## src/rtl/phase_bank_if.sv

```systemverilog
// rtl/phase_bank_if.sv - command/strobe inputs and phase/status outputs of phase_bank
// master drives the command side; slave is the phase_bank instance.
interface phase_bank_if #(
  parameter int NUM_CH  = 64,
  parameter int PHASE_W = 8
);
  logic [31:0]               latest_data;
  logic                      phase_parse_en;
  logic                      phase_calib_en;
  logic [NUM_CH*PHASE_W-1:0] phases_out;
  logic                      commit_pulse;
  logic [15:0]               commit_count;
  logic                      addr_error;

  modport master (
    output latest_data, phase_parse_en, phase_calib_en,
    input  phases_out, commit_pulse, commit_count, addr_error
  );

  modport slave (
    input  latest_data, phase_parse_en, phase_calib_en,
    output phases_out, commit_pulse, commit_count, addr_error
  );
endinterface

```

## src/rtl/phase_bank.sv

```systemverilog
// rtl/phase_bank.sv - double-buffered transducer phase bank with commit and optional calibration
// Define PHASE_BANK_CALIB_EN to add per-channel offsets applied at commit time.
module phase_bank #(
  parameter int NUM_CH  = 64,
  parameter int PHASE_W = 8
) (
  input  logic         clk,
  input  logic         rst,
  phase_bank_if.slave  bus
);

  logic [7:0]         w_addr;
  logic [PHASE_W-1:0] w_phase;
  logic               w_addr_ok;
  logic               w_commit;
  logic               w_addr_bad;
  logic               w_unused;

  logic [PHASE_W-1:0]        r_shadow [NUM_CH];
  logic [NUM_CH*PHASE_W-1:0] r_phases;
  logic                      r_pulse;
  logic [15:0]               r_count;
  logic                      r_err;

  assign w_addr    = bus.latest_data[7:0];
  assign w_phase   = bus.latest_data[8 +: PHASE_W];
  assign w_addr_ok = ({1'b0, w_addr} < 9'(NUM_CH));
  assign w_commit  = bus.phase_parse_en && (w_addr == 8'hFF);
  // 8'hFF is the commit code on the phase strobe and a silent no-op on the calib strobe
  assign w_addr_bad = (bus.phase_parse_en || bus.phase_calib_en) && !w_addr_ok && (w_addr != 8'hFF);
  assign w_unused  = ^bus.latest_data;

`ifdef PHASE_BANK_CALIB_EN
  logic [PHASE_W-1:0] r_calib [NUM_CH];
`endif

  always_ff @(posedge clk) begin
    if (rst) begin
      for (int i = 0; i < NUM_CH; i++) begin
        r_shadow[i] <= '0;
`ifdef PHASE_BANK_CALIB_EN
        r_calib[i]  <= '0;
`endif
      end
      r_phases <= '0;
      r_pulse  <= 1'b0;
      r_count  <= 16'd0;
      r_err    <= 1'b0;
    end else begin
      r_pulse <= w_commit;
      if (w_commit) begin
        r_count <= r_count + 16'd1;
        for (int i = 0; i < NUM_CH; i++) begin
`ifdef PHASE_BANK_CALIB_EN
          r_phases[i*PHASE_W +: PHASE_W] <= r_shadow[i] + r_calib[i];
`else
          r_phases[i*PHASE_W +: PHASE_W] <= r_shadow[i];
`endif
        end
      end
      // Writes land in the same edge as a commit; the commit still sees the old values
      for (int i = 0; i < NUM_CH; i++) begin
        if (bus.phase_parse_en && w_addr_ok && (w_addr == 8'(i)))
          r_shadow[i] <= w_phase;
`ifdef PHASE_BANK_CALIB_EN
        if (bus.phase_calib_en && w_addr_ok && (w_addr == 8'(i)))
          r_calib[i] <= w_phase;
`endif
      end
      if (w_addr_bad)
        r_err <= 1'b1;
    end
  end

  assign bus.phases_out   = r_phases;
  assign bus.commit_pulse = r_pulse;
  assign bus.commit_count = r_count;
  assign bus.addr_error   = r_err;

endmodule
```

## src/flat_wrapper.sv

```systemverilog
// flat-port wrapper written by rule: the top's interface ports become plain ports
module phase_bank_flat 
#(
  parameter int NUM_CH  = 64,
  parameter int PHASE_W = 8
)
  (clk, rst, bus_latest_data, bus_phase_parse_en, bus_phase_calib_en, bus_phases_out, bus_commit_pulse, bus_commit_count, bus_addr_error);
  phase_bank_if #(.NUM_CH(NUM_CH), .PHASE_W(PHASE_W)) bus_i ();
  input  logic clk;
  input  logic rst;
  input wire logic [$bits(bus_i.latest_data)-1:0] bus_latest_data;
  input wire logic [$bits(bus_i.phase_parse_en)-1:0] bus_phase_parse_en;
  input wire logic [$bits(bus_i.phase_calib_en)-1:0] bus_phase_calib_en;
  output wire logic [$bits(bus_i.phases_out)-1:0] bus_phases_out;
  output wire logic [$bits(bus_i.commit_pulse)-1:0] bus_commit_pulse;
  output wire logic [$bits(bus_i.commit_count)-1:0] bus_commit_count;
  output wire logic [$bits(bus_i.addr_error)-1:0] bus_addr_error;
  assign bus_i.latest_data = bus_latest_data;
  assign bus_i.phase_parse_en = bus_phase_parse_en;
  assign bus_i.phase_calib_en = bus_phase_calib_en;
  assign bus_phases_out = bus_i.phases_out;
  assign bus_commit_pulse = bus_i.commit_pulse;
  assign bus_commit_count = bus_i.commit_count;
  assign bus_addr_error = bus_i.addr_error;
  phase_bank #(.NUM_CH(NUM_CH), .PHASE_W(PHASE_W)) u_core (.clk(clk), .rst(rst), .bus(bus_i));
endmodule
```

## config.mk

```make
export PLATFORM = asap7
export DESIGN_NAME = phase_bank_flat
export DESIGN_NICKNAME = d
export VERILOG_FILES = /design/src/rtl/phase_bank_if.sv /design/src/rtl/phase_bank.sv /design/src/flat_wrapper.sv
export SDC_FILE = /design/constraint.sdc
export NUM_CORES = 2
export LEC_CHECK = 0
export BUFFER_PORTS_ARGS = -buffer_cell BUFx2_ASAP7_75t_R
export CAP_MARGIN = 10
export CORE_ASPECT_RATIO = 0.5
export CORE_MARGIN = 1
export CORE_UTILIZATION = 64
export CORNER = WC
export CTS_CLUSTER_SIZE = 8
export DETAILED_ROUTE_END_ITERATION = 10
export PLACE_DENSITY = 0.9
export SLEW_MARGIN = 20
export SYNTH_ARGS = -nofsm -noshare
export SYNTH_HDL_FRONTEND = slang
export SYNTH_SLANG_ARGS = --single-unit
```

## constraint.sdc

```tcl
# times in ps, capacitances in fF
create_clock -name clk -period 565 [get_ports clk]
set_input_delay 28.25 -clock clk [delete_from_list [all_inputs] [get_ports clk]]
set_output_delay 28.25 -clock clk [all_outputs]
set_load 2 [all_outputs]
```

## asap7_excerpts/config.mk

```make
# Excerpt of asap7/config.mk
# A value set with ?= is a default, which the design's own settings replace.
export DONT_USE_CELLS          = *x1p*_ASAP7* *xp*_ASAP7*
export DONT_USE_CELLS          += SDF* ICG*
export MIN_ROUTING_LAYER       ?= M2
export MIN_CLK_ROUTING_LAYER   ?= M4
export MAX_ROUTING_LAYER       ?= M7
```

## asap7_excerpts/tech.lef

```lef
# Excerpt of asap7/lef/asap7_tech_1x_201209.lef
LAYER M1
  TYPE ROUTING ;
  DIRECTION VERTICAL ;
  PITCH 0.036 ;
  WIDTH 0.018 ;
END M1
LAYER M2
  TYPE ROUTING ;
  DIRECTION HORIZONTAL ;
  WIDTH 0.018 ;
  PITCH 0.045 0.036 ;
END M2
LAYER M3
  TYPE ROUTING ;
  DIRECTION VERTICAL ;
  PITCH 0.036 ;
  WIDTH 0.018 ;
END M3
LAYER M4
  TYPE ROUTING ;
  DIRECTION HORIZONTAL ;
  PITCH 0.048 ;
  WIDTH 0.024 ;
END M4
LAYER M5
  TYPE ROUTING ;
  DIRECTION VERTICAL ;
  PITCH 0.048 ;
  WIDTH 0.024 ;
END M5
LAYER M6
  TYPE ROUTING ;
  DIRECTION HORIZONTAL ;
  PITCH 0.064 ;
  WIDTH 0.032 ;
END M6
LAYER M7
  TYPE ROUTING ;
  DIRECTION VERTICAL ;
  PITCH 0.064 ;
  WIDTH 0.032 ;
  TYPE ROUTING ;
  DIRECTION VERTICAL ;
END M7
# Excerpt of asap7/lef/asap7sc7p5t_28_R_1x_220121a.lef
SITE asap7sc7p5t
  CLASS CORE ;
  SIZE 0.054 BY 0.270 ;
END asap7sc7p5t
```

## asap7_excerpts/setRC.tcl

```tcl
# Excerpt of asap7/setRC.tcl
# Resistance in kohm and capacitance in fF, per um of wire. Final timing uses extracted values instead.
set_layer_rc -layer M2 -resistance 4.62311E-02 -capacitance 1.84542E-01
set_layer_rc -layer M3 -resistance 3.63251E-02 -capacitance 1.53955E-01
set_layer_rc -layer M4 -resistance 2.03083E-02 -capacitance 1.89434E-01
set_layer_rc -layer M5 -resistance 1.93005E-02 -capacitance 1.71593E-01
set_layer_rc -layer M6 -resistance 1.18619E-02 -capacitance 1.76146E-01
set_layer_rc -layer M7 -resistance 1.25311E-02 -capacitance 1.47030E-01
set_wire_rc -signal -resistance 3.23151E-02 -capacitance 1.73323E-01
set_wire_rc -clock -resistance 5.13971E-02 -capacitance 1.44549E-01
```

## asap7_excerpts/cells.lib

```liberty
/* Excerpt of the cell library that the flow read, with its values unchanged. It holds, for a
   selection of cell families, the type with the most total area after synthesis. Some cells of the
   worst setup path after synthesis are included. Delay tables are given for some arcs of that path,
   cut to the rows and columns near its slews and loads. Where several tables fit an arc's edges,
   the slowest sets its delay; tables that set no delay on this path are left out. The other tables
   are samples, cut to their first index points. All files have the units and conditions of the
   first. Everything else is left out. */
/* asap7/lib/NLDM/asap7sc7p5t_AO_RVT_SS_nldm_211120.lib.gz */
library (asap7sc7p5t_AO_RVT_SS_nldm_211120) {
  delay_model : table_lookup;
  capacitive_load_unit (1,ff);
  leakage_power_unit : "1pW";
  time_unit : "1ps";
  voltage_unit : "1V";
  nom_temperature : 100;
  nom_voltage : 0.63;
  operating_conditions (PVT_0P63V_100C) {
    process : 1;
    temperature : 100;
    voltage : 0.63;
  }
  lu_table_template (delay_template_7x7_x1) {
    variable_1 : input_net_transition;
    variable_2 : total_output_net_capacitance;
  }
  cell (AO21x1_ASAP7_75t_R) {
    area : 0.08748;
    pin (Y) {
      direction : output;
      function : "(A1 * A2) + (B)";
      max_capacitance : 46.08;
      timing () {
        related_pin : "A2";
        timing_sense : positive_unate;
        timing_type : combinational;
        cell_rise (delay_template_7x7_x1) {
          index_1 ("20, 40, 80");
          index_2 ("0.72, 1.44");
          values ( \
            "29.2245, 34.4322", \
            "34.8006, 40.0565", \
            "42.3147, 47.6701" \
          );
        }
      }
    }
    pin (A1) {
      direction : input;
      capacitance : 0.514506;
    }
    pin (A2) {
      direction : input;
      capacitance : 0.528252;
    }
    pin (B) {
      direction : input;
      capacitance : 0.529141;
    }
  }
}
/* asap7/lib/NLDM/asap7sc7p5t_INVBUF_RVT_SS_nldm_220122.lib.gz */
library (asap7sc7p5t_INVBUF_RVT_SS_nldm_211120) {
  lu_table_template (delay_template_7x7_x1) {
    variable_1 : input_net_transition;
    variable_2 : total_output_net_capacitance;
  }
  cell (BUFx2_ASAP7_75t_R) {
    area : 0.0729;
    leakage_power () {
      value : 1885.9;
    }
    pin (Y) {
      direction : output;
      function : "A";
      max_capacitance : 92.16;
      timing () {
        related_pin : "A";
        timing_sense : positive_unate;
        timing_type : combinational;
        cell_rise (delay_template_7x7_x1) {
          index_1 ("10, 20");
          index_2 ("1.44, 2.88, 5.76");
          values ( \
            "26.3042, 31.6256, 41.1868", \
            "29.897, 35.1704, 44.8399" \
          );
        }
      }
    }
    pin (A) {
      direction : input;
      capacitance : 0.5065;
    }
  }
}
/* asap7/lib/NLDM/asap7sc7p5t_OA_RVT_SS_nldm_211120.lib.gz */
library (asap7sc7p5t_OA_RVT_SS_nldm_211120) {
  lu_table_template (delay_template_7x7_x1) {
    variable_1 : input_net_transition;
    variable_2 : total_output_net_capacitance;
  }
  cell (OA211x2_ASAP7_75t_R) {
    area : 0.11664;
    leakage_power () {
      value : 2244.72;
    }
    pin (Y) {
      direction : output;
      function : "(A1 * B * C) + (A2 * B * C)";
      max_capacitance : 92.16;
      timing () {
        related_pin : "B";
        timing_sense : positive_unate;
        timing_type : combinational;
        when : "(A1 * !A2 * C)";
        cell_rise (delay_template_7x7_x1) {
          index_1 ("5, 10, 20");
          index_2 ("1.44, 2.88");
          values ( \
            "38.8606, 45.3558", \
            "40.259, 46.7814", \
            "42.9015, 49.4173" \
          );
        }
      }
    }
    pin (A1) {
      direction : input;
      capacitance : 0.452518;
    }
    pin (A2) {
      direction : input;
      capacitance : 0.481403;
    }
    pin (B) {
      direction : input;
      capacitance : 0.364942;
    }
    pin (C) {
      direction : input;
      capacitance : 0.375156;
    }
  }
}
/* asap7/lib/NLDM/asap7sc7p5t_SEQ_RVT_SS_nldm_220123.lib */
library (asap7sc7p5t_SEQ_RVT_SS_nldm_220123) {
  power_lut_template (passive_power_template_7x1) {
    variable_1 : input_transition_time;
  }
  cell (DFFHQNx1_ASAP7_75t_R) {
    area : 0.2916;
    leakage_power () {
      value : 3148.24;
    }
    pin (QN) {
      direction : output;
      function : "IQN";
      max_capacitance : 46.08;
    }
    pin (CLK) {
      direction : input;
      capacitance : 0.446638;
      internal_power () {
        when : "(!D * !QN)";
        fall_power (passive_power_template_7x1) {
          index_1 ("5, 10");
          values ( \
            "0.451302, 0.449199" \
          );
        }
      }
    }
    pin (D) {
      direction : input;
      capacitance : 0.524726;
    }
    ff (IQN,IQNN) {
      clocked_on : "CLK";
      next_state : "!D";
    }
  }
}
/* asap7/lib/NLDM/asap7sc7p5t_SIMPLE_RVT_SS_nldm_211120.lib.gz */
library (asap7sc7p5t_SIMPLE_RVT_SS_nldm_211120) {
  lu_table_template (delay_template_7x7_x1) {
    variable_1 : input_net_transition;
    variable_2 : total_output_net_capacitance;
  }
  cell (AND2x2_ASAP7_75t_R) {
    area : 0.08748;
    pin (Y) {
      direction : output;
      function : "(A * B)";
      max_capacitance : 92.16;
      timing () {
        related_pin : "A";
        timing_sense : positive_unate;
        timing_type : combinational;
        cell_rise (delay_template_7x7_x1) {
          index_1 ("20, 40, 80");
          index_2 ("1.44, 2.88, 5.76");
          values ( \
            "32.3821, 38.0424, 48.0519", \
            "37.2507, 42.8406, 52.8431", \
            "44.7784, 50.621, 60.8046" \
          );
        }
      }
    }
    pin (A) {
      direction : input;
      capacitance : 0.447496;
    }
    pin (B) {
      direction : input;
      capacitance : 0.490388;
    }
  }
  cell (AND5x2_ASAP7_75t_R) {
    area : 0.2916;
    pin (Y) {
      direction : output;
      function : "(A * B * C * D * E)";
      max_capacitance : 368.64;
      timing () {
        related_pin : "D";
        timing_sense : positive_unate;
        timing_type : combinational;
        cell_rise (delay_template_7x7_x1) {
          index_1 ("20, 40");
          index_2 ("5.76, 11.52, 23.04");
          values ( \
            "77.0721, 97.7209, 135.732", \
            "81.3742, 102.07, 140.06" \
          );
        }
      }
    }
    pin (A) {
      direction : input;
      capacitance : 0.930814;
    }
    pin (B) {
      direction : input;
      capacitance : 0.885103;
    }
    pin (C) {
      direction : input;
      capacitance : 0.912315;
    }
    pin (D) {
      direction : input;
      capacitance : 0.881985;
    }
    pin (E) {
      direction : input;
      capacitance : 0.86807;
    }
  }
}
```

* After elaboration in Yosys (flattened, before gate mapping)
Memory sizes are Yosys's and may differ from the RTL's. A register that Yosys moved wholly into a read port is not among the register bits.
Index checks and enable logic that the tools add are counted.
** Cells by class
- Add/subtract/negate cells :: 1
- $mul :: 0
- Div/mod/pow operators :: 0
- $lt $le $gt $ge :: 1
- Equality and inequality tests :: 65
- Shift operators :: 0
- Multiplexer cells :: 258
- Bitwise gates (word level) :: 64
- Reduce and logical (&&, ||, !) cells :: 71
** Operators by type and width (number)
- 8-bit 2-to-1 mux :: 64
- 8-bit by 6-bit == test with 1-bit output, second input constant :: 32
- 1-bit 2-to-1 mux :: 194
- 8-bit by 5-bit == test with 1-bit output, second input constant :: 16
- 1-bit logical AND :: 68
- 8-bit by 4-bit == test with 1-bit output, second input constant :: 8
- 1-bit bitwise OR :: 64
- 8-bit by 3-bit == test with 1-bit output, second input constant :: 4
- 16-bit by 1-bit adder with 16-bit output, second input constant :: 1
- 8-bit by 2-bit == test with 1-bit output, second input constant :: 2
- 8-bit by 1-bit == test with 1-bit output, second input constant :: 1
- 8-bit == test, second input constant :: 1
- 8-bit zero test :: 1
- 8-bit by 7-bit < comparator with 1-bit output, second input constant :: 1
- 8-bit inequality test, second input constant :: 1
- 1-bit zero test :: 1
- 1-bit logical OR :: 1
** Word-level totals
- Bits in registers :: 18
- Bits in latches :: 0
- Memory bits (writable) :: 512
- ROM bits :: 0
- Bits of input ports :: 36
- Output and inout port bits :: 530
- Word-level logic and storage cells :: 464
- Memories kept :: 1
** Memory list
- u_core.r_shadow :: depth 64, bits a word 8, read ports 64, clocked after memory_dff 64, wr ports 64, RTL line phase_bank.sv:19 : logic [PHASE_W-1:0] r_shadow [NUM_CH];

* Depth between registers and ports, before layout
- Word-level depth :: 7
- Gate-level depth with buffers :: 9

* Worst setup path after synthesis
OpenSTA, ideal clock, no wires.
- Path kind :: input port to flip-flop
- Start point :: in bus_latest_data[4]
- End point :: mem u_core.r_shadow[56][3], in the netlist u_core.r_shadow[3][67]
- Library setup time :: 27.6 ps
- Arrival :: 355.9 ps
- Slack :: 181.5 ps
- Stages :: 8
- Path buffers :: 4
- Cell sequence :: BUFx3 -> AND2x2 -> BUFx3 -> AND5x2 -> BUFx3 -> AO21x1 -> OA211x2 -> BUFx2
** RTL lines
- from (decl) :: RTL line flat_wrapper.sv:11 : input wire logic [$bits(bus_i.latest_data)-1:0] bus_latest_data;
- to (decl) :: RTL line phase_bank.sv:19

* The excerpt's cells in the synthesized netlist
** Cells by type
- DFFHQNx1 :: number 1042, area 303.847 um2
- OA211x2 :: number 744, area 86.780 um2
- BUFx2 :: number 826, area 60.215 um2
- AO21x1 :: number 478, area 41.815 um2
- AND5x2 :: number 4, area 1.166 um2
- AND2x2 :: number 9, area 0.787 um2
- types not in the excerpt (26) :: number 2137, area 164.040 um2
- total :: number 5240, area 658.652 um2

* Worst setup path after synthesis, arc by arc
OpenSTA, ideal clock, no wires.
** Launch
- Path kind :: input port to flip-flop
- Arrival at the input port :: 28.2 ps
** Arcs
- BUFx3 :: timing arc A to Y, transitions rise to rise, input slew 0.0 ps, fanout 8, output load 4.73 fF, cell delay 27.9 ps, arrival at the output 56.2 ps
- AND2x2 :: timing arc A to Y, transitions rise to rise, input slew 28.7 ps, fanout 4, output load 2.49 fF, cell delay 38.6 ps, arrival at the output 94.7 ps
- BUFx3 :: timing arc A to Y, transitions rise to rise, input slew 25.8 ps, fanout 10, output load 5.95 fF, cell delay 39.9 ps, arrival at the output 134.7 ps
- AND5x2 :: timing arc D to Y, transitions rise to rise, input slew 34.4 ps, fanout 9, output load 6.06 fF, cell delay 81.2 ps, arrival at the output 215.9 ps
- BUFx3 :: timing arc A to Y, transitions rise to rise, input slew 57.1 ps, fanout 10, output load 5.28 fF, cell delay 47.5 ps, arrival at the output 263.4 ps
- AO21x1 :: timing arc A2 to Y, transitions rise to rise, input slew 32.2 ps, fanout 1, output load 0.36 fF, cell delay 30.0 ps, arrival at the output 293.4 ps
- OA211x2 :: timing arc B to Y, transitions rise to rise, input slew 13.4 ps, fanout 1, output load 0.51 fF, cell delay 36.9 ps, arrival at the output 330.3 ps
- BUFx2 :: timing arc A to Y, transitions rise to rise, input slew 17.4 ps, fanout 1, output load 0.52 fF, cell delay 25.6 ps, arrival at the output 355.9 ps
** End of the path
- Arrival :: 355.9 ps
- Required time :: 537.4 ps
- Slack :: 181.5 ps

==> run metrics <==
status finished, final reports clean; yosys warns 1; worst hold path type input pin to register; Syn Nets 5276; top cells by area, synth DFFHQNx1 46%, OA211x2 13%, BUFx2 9.1%; port bufs 549; setup repair bufs after CTS 0; Max-Cap Viols 0; Final TNS setup 0 ps; nets 4921; final setup fails 0; fraction of the yosys area taken by sequential cells 0.461; Worst path most repeated cell BUFx2; Core Rows 83; Placer Congestion 0.583; CP Capture Type register; die width 47.4 µm; Initial Util 0.649; total power 4.74 mW; max-slew violation count 0; DR WL M4 2.14 mm; Final Critical Period 395 ps; mapped cell area 659 µm²; CP delay by family, top simple AND/OR/NAND/NOR gates; worst slew pin tran 249 ps; final instance area 688 µm²; Leakage 10100 nW; crit-path max cell delay 98 ps; final worst slack 170 ps; Clock transition at path regs 16 ps; Flop pwr share 0.367; GRT Total Usage 0.153; M3 wire len 7.75 mm; first-iteration detailed-routing DRC count 1294; clk root buf BUFx16f; cells after synthesis 5240; CP max stage cell AND3x1; Layout Cells excl Fill 5106; PwrDens 6900 mW/mm²; CTS tree done; Syn Area/Cell 0.126 µm²; Max Root-Sink Buffers 3; Psw 836 µW; Detailed Routing Iterations Pass 1 5; fraction of layout cells with a size suffix above 1 0.349; n_diodes 0; combinational fraction of design power 0.020; CTS Buf Count 148; largest net degree at the start of global routing 116; M2 Use GR 0.325; ANT nets after route 0; drc violations 0; Reg area 304 µm²; CORE AREA 0.00102 mm²; VDD IR max 5.15 mV; CTS Sinks 1042; pre-CTS WS 55.4 ps; Placed Instance Area 617 µm²; die area 0.00117 mm²; Async SR Flop Fraction 0; Clock Latency Late Sink 153 ps; clk_skew 15.6 ps; WP buf/inv 3; Sw Share 0.176; most frequent cells in the layout 1042 x DFFHQNx1, 1034 x INVx1, 744 x OA211x2; post-CTS resize count 0; fill count 3812; multi-input logic area 213 µm²; final hold vios 0; GRT M4 Usage 0.0433; Synth Register Bits 1042; DP HPWL 9.67 mm; Slew HR 0.222; clock share of power 0.613; unrepaired setup endpoints after global routing no; IO Pins 566; CP cell instances BUFx2 > NOR2x1 > BUFx2 > AND4x1 > BUFx6f > AND3x1 > AO22x1; vias in the first global route 39600; CP startpoint kind input pin; M2 Wirelength 4.71 mm; die height 24.7 µm; Max Fclk 2530 MHz; WL final 15.4 mm; via count 43900; grt M3 use 0.324; Critical Path AT 506 ps; wire length per cell 3.02 µm; first-pass GRT wire length 22.6 mm; Via density 8.60; area delta synth->final 4.44%; number of H-tree levels 4; area share of the largest cell type after synthesis 0.461; grt peak-use layer M2; GRT overflow 0; part of the cycle the worst path needs 0.700; Pint 3.90 mW; dpl cells 4927; commonest non-fill, non-tap cell in the layout DFFHQNx1; Setup CP Type input pin to register; top cell type by total area after synthesis DFFHQNx1; Post-synth top flop DFFHQNx1; Netlist cell types 32; critical path data required time 676 ps; worst-path fanout max 44
-- area by class of cell --
cell class | instances | area share
Inverter | 1035 | 0.0659
Timing Repair Buffer | 656 | 0.0735
Sequential cell | 1042 | 0.442
Multi-Input combinational cell | 2002 | 0.309
Clock buffer | 153 | 0.0971
Tap cell | 208 | 0.00882
Clock inverter | 10 | 0.00384
-- timing repair --
action | CTS | global route
endpoints found under the setup margin | 0 | 0
hold buffers | 14 | 0
endpoints found under the hold margin | 139 | 0
-- worst reg2reg max path: stages, from the launching register on --
cell and delay, ps:
DFFHQNx1 107, NOR2x1 55, AND4x1 99, AND4x1 58, OA211x2 39
-- path summary, 6_finish.rpt --
path	from	to	slack (ps)	cells after the start
worst max-delay path	bus_latest_data[7]	u_core.r_shadow[1][68]	170	7
worst max register to register	u_core.bus.commit_count[0]	u_core.bus.commit_count[8]	182	4
worst min-delay path	bus_latest_data[11]	u_core.r_shadow[1][11]	6	2
worst min register to register	u_core.bus.commit_count[3]	u_core.bus.commit_count[3]	94	1
-- layer usage --
| metal | share of wire | vias to the layer above |
|---|---|---|
| M1 | - | 15600 |
| M2 | 0.31 | 23200 |
| M3 | 0.50 | 4170 |
| M4 | 0.14 | 892 |
| M5 | 0.053 | 6 |
| M6 | 0.00065 | 4 |
| M7 | 0.00091 | - |
-- flip-flops by register name (all words and copies together), names as in the netlist --
| signal | count |
|---|---|
| bus_phases_out | 512 |
| u_core.bus.addr_error | 1 |
| u_core.bus.commit_count | 16 |
| u_core.bus.commit_pulse | 1 |
| u_core.r_shadow | 512 |
-- logic make-up after synthesis --
kind of cell	synth area share
AOI/OAI and AO/OA	0.258
and+or+nand+nor	0.0642
DFF	0.461
buffers and inverters	0.216
xor gates and xnor gates	0.000487
-- through the flow --
stage | util | hold WS, ps
finish | 0.678 | 6.43
global route | 0.678 | 3.31
CTS | 0.677 | 0.731
detailed placement | 0.608 | 92.7
global placement | 0.608 | 89.1
floorplan | - | 75.2
-- synthesized netlist by cell type, types with 2 or more instances --
cell      count
INVx1      1035
NOR2x1       22
AO22x1      152
AND4x1       16
OR5x1         6
BUFx3       217
OR3x1         9
OA31x2        2
NOR3x1        2
BUFx2       826
AND4x2        3
AO21x1      478
BUFx6f      113
AO32x1       48
NAND3x1       2
OR4x1        13
OA21x2       37
AND5x2        4
NAND2x1     303
AND2x2        9
AOI21x1       4
OA211x2     744
DFFHQNx1   1042
XNOR2x2       2
OR2x2        14
AO22x2       72
AND5x1       12
AND3x1       44
AOI211x1      3
BUFx12f       4
-- power by group through the flow --
| stage | Combinational (mW) | Sequential (mW) | Clock [mW] |
|---|---|---|---|
| floorplan | 0.0777 | 1.79 | 0 |
| global placement | 0.0893 | 1.79 | 0 |
| detailed placement | 0.0904 | 1.79 | 0 |
| CTS | 0.0922 | 1.74 | 2.90 |
| global route | 0.0967 | 1.74 | 2.97 |
| finish | 0.0940 | 1.74 | 2.91 |
No activity file was read; power rests on OpenSTA's default activity.
